<file path="config.mk">
export PLATFORM = asap7
export DESIGN_NAME = overflow_exception_unit
export DESIGN_NICKNAME = d
export VERILOG_FILES = /design/src/rtl/overflow_exception_unit.sv
export SDC_FILE = /design/constraint.sdc
export NUM_CORES = 1
export LEC_CHECK = 0
export BUFFER_PORTS_ARGS = -buffer_cell BUFx4_ASAP7_75t_R
export CORE_ASPECT_RATIO = 0.8
export CORE_MARGIN = 2
export CORE_UTILIZATION = 45
export CORNER = TC
export DETAILED_ROUTE_END_ITERATION = 6
export PLACE_DENSITY = 0.73
export SETUP_SLACK_MARGIN = 50.0
export SYNTH_ARGS = -nofsm -noshare
export SYNTH_HDL_FRONTEND = slang
export SYNTH_SLANG_ARGS = --single-unit
</file>
<file path="constraint.sdc">
# times in ps, capacitances in fF
create_clock -name clk -period 320 [get_ports clk]
set_input_delay 64 -clock clk [delete_from_list [all_inputs] [get_ports clk]]
set_output_delay 64 -clock clk [all_outputs]
set_load 10 [all_outputs]
</file>
<file path="src/rtl/overflow_exception_unit.sv">
// Raises the MIPS arithmetic-overflow exception (Ov) from the EX stage and handles EXL/ERET redirects.
// Optional masked-overflow counter enabled by defining OVF_MASKED_COUNT_EN.
module overflow_exception_unit #(
    parameter int unsigned       DATA_W      = 32,
    parameter logic [DATA_W-1:0] EXC_VECTOR  = 32'h80000180,
    parameter logic [4:0]        EXC_CODE_OV = 5'd12,
    parameter int unsigned       CNT_W       = 16
) (
    input  logic              clk,
    input  logic              reset,
    input  logic              ex_valid,
    input  logic              ex_ovf_en,
    input  logic              ex_overflow,
    input  logic [DATA_W-1:0] ex_pc,
    input  logic              stall,
    input  logic              eret,
    output logic              ex_kill,
    output logic              flush,
    output logic              redirect_valid,
    output logic [DATA_W-1:0] redirect_pc,
    output logic [DATA_W-1:0] epc,
    output logic [4:0]        cause_code,
    output logic              exl,
    output logic [CNT_W-1:0]  exc_count
`ifdef OVF_MASKED_COUNT_EN
    ,
    output logic [CNT_W-1:0]  masked_count
`endif
);

    typedef enum logic [1:0] {
        ST_IDLE    = 2'd0,
        ST_TAKE    = 2'd1,
        ST_HANDLER = 2'd2,
        ST_RETURN  = 2'd3
    } state_e;

    localparam logic [CNT_W-1:0] CNT_MAX = '1;
    localparam logic [CNT_W-1:0] CNT_ONE = {{(CNT_W-1){1'b0}}, 1'b1};

    state_e            state_q, state_d;
    logic [DATA_W-1:0] epc_q, epc_d;
    logic [4:0]        cause_q, cause_d;
    logic              exl_q, exl_d;
    logic [CNT_W-1:0]  exc_count_q, exc_count_d;
    logic              flush_q, flush_d;
    logic              redirect_valid_q, redirect_valid_d;
    logic [DATA_W-1:0] redirect_pc_q, redirect_pc_d;

    logic ovf_req;
    logic trigger;

    // An overflow request is a trapping, real, advancing instruction that overflowed;
    // it only becomes an exception when no exception is already in flight.
    always_comb begin
        ovf_req = ex_valid & ex_ovf_en & ex_overflow & ~stall;
        trigger = ovf_req & ~exl_q & (state_q == ST_IDLE);
        ex_kill = trigger & ~reset;
    end

    always_comb begin
        state_d     = state_q;
        epc_d       = epc_q;
        cause_d     = cause_q;
        exl_d       = exl_q;
        exc_count_d = exc_count_q;
        case (state_q)
            ST_IDLE: begin
                if (trigger) begin
                    state_d = ST_TAKE;
                    epc_d   = ex_pc;
                    cause_d = EXC_CODE_OV;
                    exl_d   = 1'b1;
                    if (exc_count_q != CNT_MAX) begin
                        exc_count_d = exc_count_q + CNT_ONE;
                    end
                end
            end
            ST_TAKE: begin
                state_d = ST_HANDLER;
            end
            ST_HANDLER: begin
                // eret beats a same-cycle overflow, which is masked by exl anyway
                if (eret) begin
                    exl_d   = 1'b0;
                    state_d = ST_RETURN;
                end
            end
            ST_RETURN: begin
                state_d = ST_IDLE;
            end
            default: begin
                state_d = ST_IDLE;
            end
        endcase
    end

    // redirect_valid is a one-cycle command with no ready: the PC logic must load
    // redirect_pc in the cycle redirect_valid is high; redirect_pc reads 0 otherwise.
    always_comb begin
        flush_d          = 1'b0;
        redirect_valid_d = 1'b0;
        redirect_pc_d    = '0;
        if (state_d == ST_TAKE) begin
            flush_d          = 1'b1;
            redirect_valid_d = 1'b1;
            redirect_pc_d    = EXC_VECTOR;
        end else if (state_d == ST_RETURN) begin
            flush_d          = 1'b1;
            redirect_valid_d = 1'b1;
            redirect_pc_d    = epc_d;
        end
    end

    always_ff @(posedge clk) begin
        if (reset) begin
            state_q          <= ST_IDLE;
            epc_q            <= '0;
            cause_q          <= '0;
            exl_q            <= 1'b0;
            exc_count_q      <= '0;
            flush_q          <= 1'b0;
            redirect_valid_q <= 1'b0;
            redirect_pc_q    <= '0;
        end else begin
            state_q          <= state_d;
            epc_q            <= epc_d;
            cause_q          <= cause_d;
            exl_q            <= exl_d;
            exc_count_q      <= exc_count_d;
            flush_q          <= flush_d;
            redirect_valid_q <= redirect_valid_d;
            redirect_pc_q    <= redirect_pc_d;
        end
    end

`ifdef OVF_MASKED_COUNT_EN
    logic [CNT_W-1:0] masked_count_q, masked_count_d;

    // Overflows that were suppressed because an exception was already in progress
    always_comb begin
        masked_count_d = masked_count_q;
        if (ovf_req & ~trigger & (masked_count_q != CNT_MAX)) begin
            masked_count_d = masked_count_q + CNT_ONE;
        end
    end

    always_ff @(posedge clk) begin
        if (reset) begin
            masked_count_q <= '0;
        end else begin
            masked_count_q <= masked_count_d;
        end
    end

    assign masked_count = masked_count_q;
`endif

    assign flush          = flush_q;
    assign redirect_valid = redirect_valid_q;
    assign redirect_pc    = redirect_pc_q;
    assign epc            = epc_q;
    assign cause_code     = cause_q;
    assign exl            = exl_q;
    assign exc_count      = exc_count_q;

endmodule
</file>
==> impl_metrics.ini, run 1 <==
[routing]
routed-wl-m3_um = 478
drtIter0Drc = 47
antenna_left = 0
dr.pass1.iters = 3
vias = 3409
remaining_drc_errors = 0
drt_wl_total_um = 1130
vias_per_cell = 6.23
wl_m4_um = 137
routedWlPerCell_um = 2.06
wl_m2_um = 447

[die]
ios = 128
die_h_um = 13.1
die_width_um = 15.4
core_um2 = 101
std_cell_rows = 33
initial_core_util = 0.465
die-area_um2 = 203

[timing]
finalSetupTns_ps = 0
period_needed_ps = 300
slew_headroom = 0.769
finalClockSkew_ps = 4.03
tightest_slew_ps = 74.0
drv_slew = 0
rsz0062_at_grt = yes
timing.fmax_mhz = 3330
finalHoldViolCount = 0
finalSetupViolations = 0
holdWs_ps = 20.8
finalCritPeriodShare = 0.937

[status]
outcome = completed

[yosys]
ys_seq_elements = 84
yosysUniqueCellTypes = 32
syn_inst = 341
synth_area_um2 = 47.0
yosysWarningCount = 1
synth_top_cell_by_area = DFFHQNx1
synthArstFlopShare = 0
yosysTopAreaCellShare = 0.521
synth-main-ff-cell = DFFHQNx1
yosys-top-cells-area = DFFHQNx1 52%, AO22x2 8.7%, INVx1 8.3%, AND4x2 5.7%, BUFx2 3.6%
ys_seq_area_frac = 0.521
synth_common_cells = 89 x INVx1, 84 x DFFHQNx1, 28 x AO22x2, 23 x AND4x2, 23 x BUFx2
avgSynthCellArea_um2 = 0.138
yosysMostFrequentCell = INVx1

[clock_tree]
numCtsBuffers = 9
clockBufferDepth = 2
clk_pin_slew_ps = 24
clock-root-buffer = BUFx4
clk_latency_ps = 63
cts_tree = done
clock-sinks = 84
htree_levels = 3

[placed_design]
hpwl_um = 862
gp_congestion = 0.531
port_buffers = 124

[power_and_ir_drop]
irDropWorstVdd_mv = 2.87
power_density_nw_per_um2 = 8920
total_leakage_power_nw = 74.0

[worst_setup_path]
critical_path_arrival_ps = 236
critPathLaunch = redirect_valid
cp_max_fo = 2
crit_required_ps = 256
worstReg2RegStart = redirect_valid
crit_type = reg2out
cp-end-kind = output port
critPathLaunchType = flip-flop

[global_route]
grt_usage = 0.0674
gr-total-overflow = 0
grt_pass1_vias = 3156
grt_max_degree = 31
grt_first_pass_wirelength_um = 1720

[finish]
syn2layout_area_growth_pct = 37.3
antenna-diode-count = 0
multi_input_area_um2 = 16.4
drive_gt1_frac = 0.509
regArea_um2 = 24.5
nNetsFinal = 518
fillers = 526

[job]
cap_viol_max_count = 0

[worst_hold_path]
hold_class = in2reg
hold_start = reset
## per-stage QoR
stage / cell area, um2 / utilization / power (W) / cells / setup slack, ps
after floorplan: 47.1 / - / 0.000366 / 343 / 49.1
after global placement: 60.5 / 0.599 / 0.000386 / 519 / 20.6
after detailed placement: 60.5 / 0.599 / 0.000386 / 519 / 16.7
after CTS: 63.0 / 0.624 / 0.000576 / 537 / 14.0
after global routing: 64.5 / 0.638 / 0.000590 / 547 / 11.4
final: 64.5 / 0.638 / 0.000576 / 547 / 20.1
## placed cells by master, fill, tap and decap left out, types with 2 or more instances in the layout
master,instances
AO22x1,2
BUFx4f,3
AO21x1,7
DFFHQNx1,84
AND4x1,5
AO22x2,28
BUFx6f,3
XNOR2x2,3
INVx1,88
TIELOx1,3
AND3x1,8
BUFx12f,3
OA21x2,4
AND4x2,23
OR3x1,11
OR4x1,6
OR2x2,3
AOI21x1,2
NOR2x1,6
OA211x2,5
BUFx10,4
AND2x2,5
BUFx3,22
NAND2x1,4
OAI21x1,6
BUFx4,130
## area by class of cell
| type | count | share of cell area |
|---|---|---|
| sequential | 84 | 0.380 |
| tie | 3 | 0.00203 |
| inverter | 89 | 0.0613 |
| tap | 66 | 0.0298 |
| multi-input combinational | 140 | 0.255 |
| clock buffer | 13 | 0.0269 |
| timing repair buffer | 152 | 0.246 |
## worst max-delay path: stages (launching register included)
cell	delay, ps
DFFHQNx1	58
AND3x1	31
AND5x2	36
AND2x6	26
BUFx12f	20
## cells by family (layout without fill, tap and decap cells)
group	after synthesis	count (layout)	synth area share
flip-flops	84	84	0.521
XOR/XNOR	4	4	0.0137
AO/OA/AOI/OAI	56	56	0.156
other	1	3	0.000931
buffers and inverters	116	254	0.132
AND/OR/NAND/NOR	80	80	0.176
## power breakdown
| part | internal [W] | switching [W] |
|---|---|---|
| registers | 0.000314 | 0.00000121 |
| clock network | 0.000103 | 0.0000959 |
| logic | 0.0000263 | 0.0000352 |
## metal layers
layer | share of wire | GRT usage | vias up
M1 | - | - | 1371
M2 | 0.40 | 0.146 | 1733
M3 | 0.42 | 0.118 | 228
M4 | 0.12 | 0.0411 | 77
M5 | 0.057 | 0.0279 | 0
M6 | 0 | 0 | 0
M7 | 0 | 0 | -
## registers in the layout (all words and copies together), names as in the netlist
| name | flops |
|---|---|
| epc | 32 |
| redirect_pc | 32 |
| exc_count | 16 |
| cause_code | 1 |
| exl | 1 |
| redirect_valid | 1 |
| state_q | 1 |
## what timing repair did
action / CTS / global route
gates resized for setup: 11 / 14
endpoints found under the setup margin: 36 / 41
gates cloned: 0 / 1
hold endpoints to repair: 0 / 0
hold buffers: 0 / 0
pin swaps: 0 / 4
setup buffers: 5 / 9
## worst paths after layout
| kind | to | slack [ps] | cells after the start |
|---|---|---|---|
| setup / recovery | ex_kill | 20 | 4 |
| hold / removal | exc_count[15] | 21 | 2 |
| setup reg to reg | exc_count[8] | 27 | 7 |
| hold reg to reg | exc_count[15] | 58 | 1 |
Power figures use the tool's default switching activity.
==> inputs of run 2 (changes only) <==
--- a/config.mk
+++ b/config.mk
@@ -10,6 +10,7 @@
 export CORE_MARGIN = 2
 export CORE_UTILIZATION = 45
 export CORNER = TC
+export CTS_BUF_LIST = BUFx4_ASAP7_75t_R
 export DETAILED_ROUTE_END_ITERATION = 6
 export PLACE_DENSITY = 0.73
 export SETUP_SLACK_MARGIN = 50.0
==> run 2 against run 1 <==
Net effect: maximum frequency is essentially flat; clock power is 25% lower; design area down 0.86%; routed wire length grew 0.35%; non-clock buffer count grew 1; worst setup slack improved by 0.13 ps; die area unchanged; combinational power barely moved; via count about the same; utilization shrank 0.55 points; critical endpoint unchanged; largest power group unchanged.
==> impl_metrics.ini, run 2 (synthesized netlist as in run 1, its figures left out) <==
[status]
outcome = completed

[worst_setup_path]
cp_max_fo = 2
crit_type = reg2out
critPathLaunchType = flip-flop
critical_path_arrival_ps = 236
r2r_slack_ps = 27
cp-end-kind = output port
crit_required_ps = 256

[power_and_ir_drop]
total_leakage_power_nw = 73.0
total_power_w = 0.000527
irDropWorstVdd_mv = 2.44
power_density_nw_per_um2 = 8240

[timing]
slew_headroom = 0.772
drv_slew = 0
timing.fmax_mhz = 3340
finalHoldViolCount = 0
finalSetupTns_ps = 0
tightest_slew_ps = 73.0
finalSetupViolations = 0
holdWs_ps = 21.2
period_needed_ps = 300
rsz0062_at_grt = yes
finalClockSkew_ps = 3.71
finalCritPeriodShare = 0.937

[placed_design]
placed_cells = 519
port_buffers = 124
hpwl_um = 862
gp_congestion = 0.531

[die]
die-area_um2 = 203
std_cell_rows = 33
die_h_um = 13.1
ios = 128
die_width_um = 15.4
core_um2 = 101
initial_core_util = 0.465

[job]
cap_viol_max_count = 0

[clock_tree]
clk_pin_slew_ps = 24
numCtsBuffers = 9
cts_tree = done
clockBufferDepth = 2
clock-sinks = 84
clk_latency_ps = 62
clock-root-buffer = BUFx4
hold_buffers = 0
htree_levels = 3

[routing]
vias = 3407
antenna_left = 0
dr.pass1.iters = 2
drt_wl_total_um = 1130
remaining_drc_errors = 0
routedWlPerCell_um = 2.07
drtIter0Drc = 49
vias_per_cell = 6.22

[finish]
multi_input_area_um2 = 16.4
layout_common_cells = 130 x BUFx4, 88 x INVx1, 84 x DFFHQNx1
utilization = 0.633
syn2layout_area_growth_pct = 36.1
layout_commonest_cell = BUFx4
regArea_um2 = 24.5
fillers = 521
drive_gt1_frac = 0.510
antenna-diode-count = 0
fin_cells = 548
nNetsFinal = 519

[global_route]
grt_use_m4 = 0.0405
grt_use_m2 = 0.146
grt_max_degree = 31
gr-total-overflow = 0
grt_first_pass_wirelength_um = 1730
grt_usage = 0.0673
top_usage_layer = M2
grt_use_m3 = 0.118
grt_pass1_vias = 3158

[worst_hold_path]
hold_class = in2reg
==> run 2: cell types whose count changed in the layout (fill, tap and decap cells not counted), sizes merged <==
cell  change
INV       +4
BUF       -3
==> run 2: where the power goes <==
part	leakage, nW	internal [W]	switching, W
clock	1.28	0.0000540	0.0000962
sequential	18.4	0.000314	0.00000122
combinational	53.3	0.0000260	0.0000351
total	73.0	0.000394	0.000133
==> run 2: cell type report <==
| cell class | count | share of cell area |
|---|---|---|
| repair buffers | 153 | 0.248 |
| clock inverters | 4 | 0.00365 |
| inverters | 89 | 0.0618 |
| clock buffers | 9 | 0.0144 |
| tie cells | 3 | 0.00205 |
| well taps | 66 | 0.0301 |
| multi-input cells | 140 | 0.257 |
| flip-flops and latches | 84 | 0.383 |
==> run 2: through the flow <==
stage | instance area, um2 | worst slack, ps
floorplan | 47.1 | 49.1
global placement | 60.5 | 20.6
detailed placement | 60.5 | 16.7
CTS | 62.5 | 14.2
global route | 63.9 | 11.7
finish | 63.9 | 20.2
==> run 2: final timing paths <==
| check | to | depth (start not counted) | from |
|---|---|---|---|
| max | ex_kill | 4 | redirect_valid |
| min | exc_count[15] | 2 | reset |
| max reg2reg | exc_count[8] | 7 | redirect_valid |
| min reg2reg | exc_count[15] | 1 | exc_count[15] |
==> run 2: routing by layer <==
metal	vias to the layer above	wire [um]
M1	1373	-
M2	1720	446
M3	238	485
M4	76	137
M5	0	64
M6	0	0
M7	-	0
==> run 2: what timing repair did <==
item	in CTS	in global routing
setup endpoints to repair	36	41
endpoints found under the hold margin	0	0
pin swaps	0	3
gates resized for setup	11	14
setup buffers	6	9
gates cloned	0	1
==> run 2: worst max-delay path, cell delays in order (launching register included) <==
cell and delay [ps]:
DFFHQNx1 58, AND3x1 31, AND5x2 36, AND2x6 26
BUFx12f 20
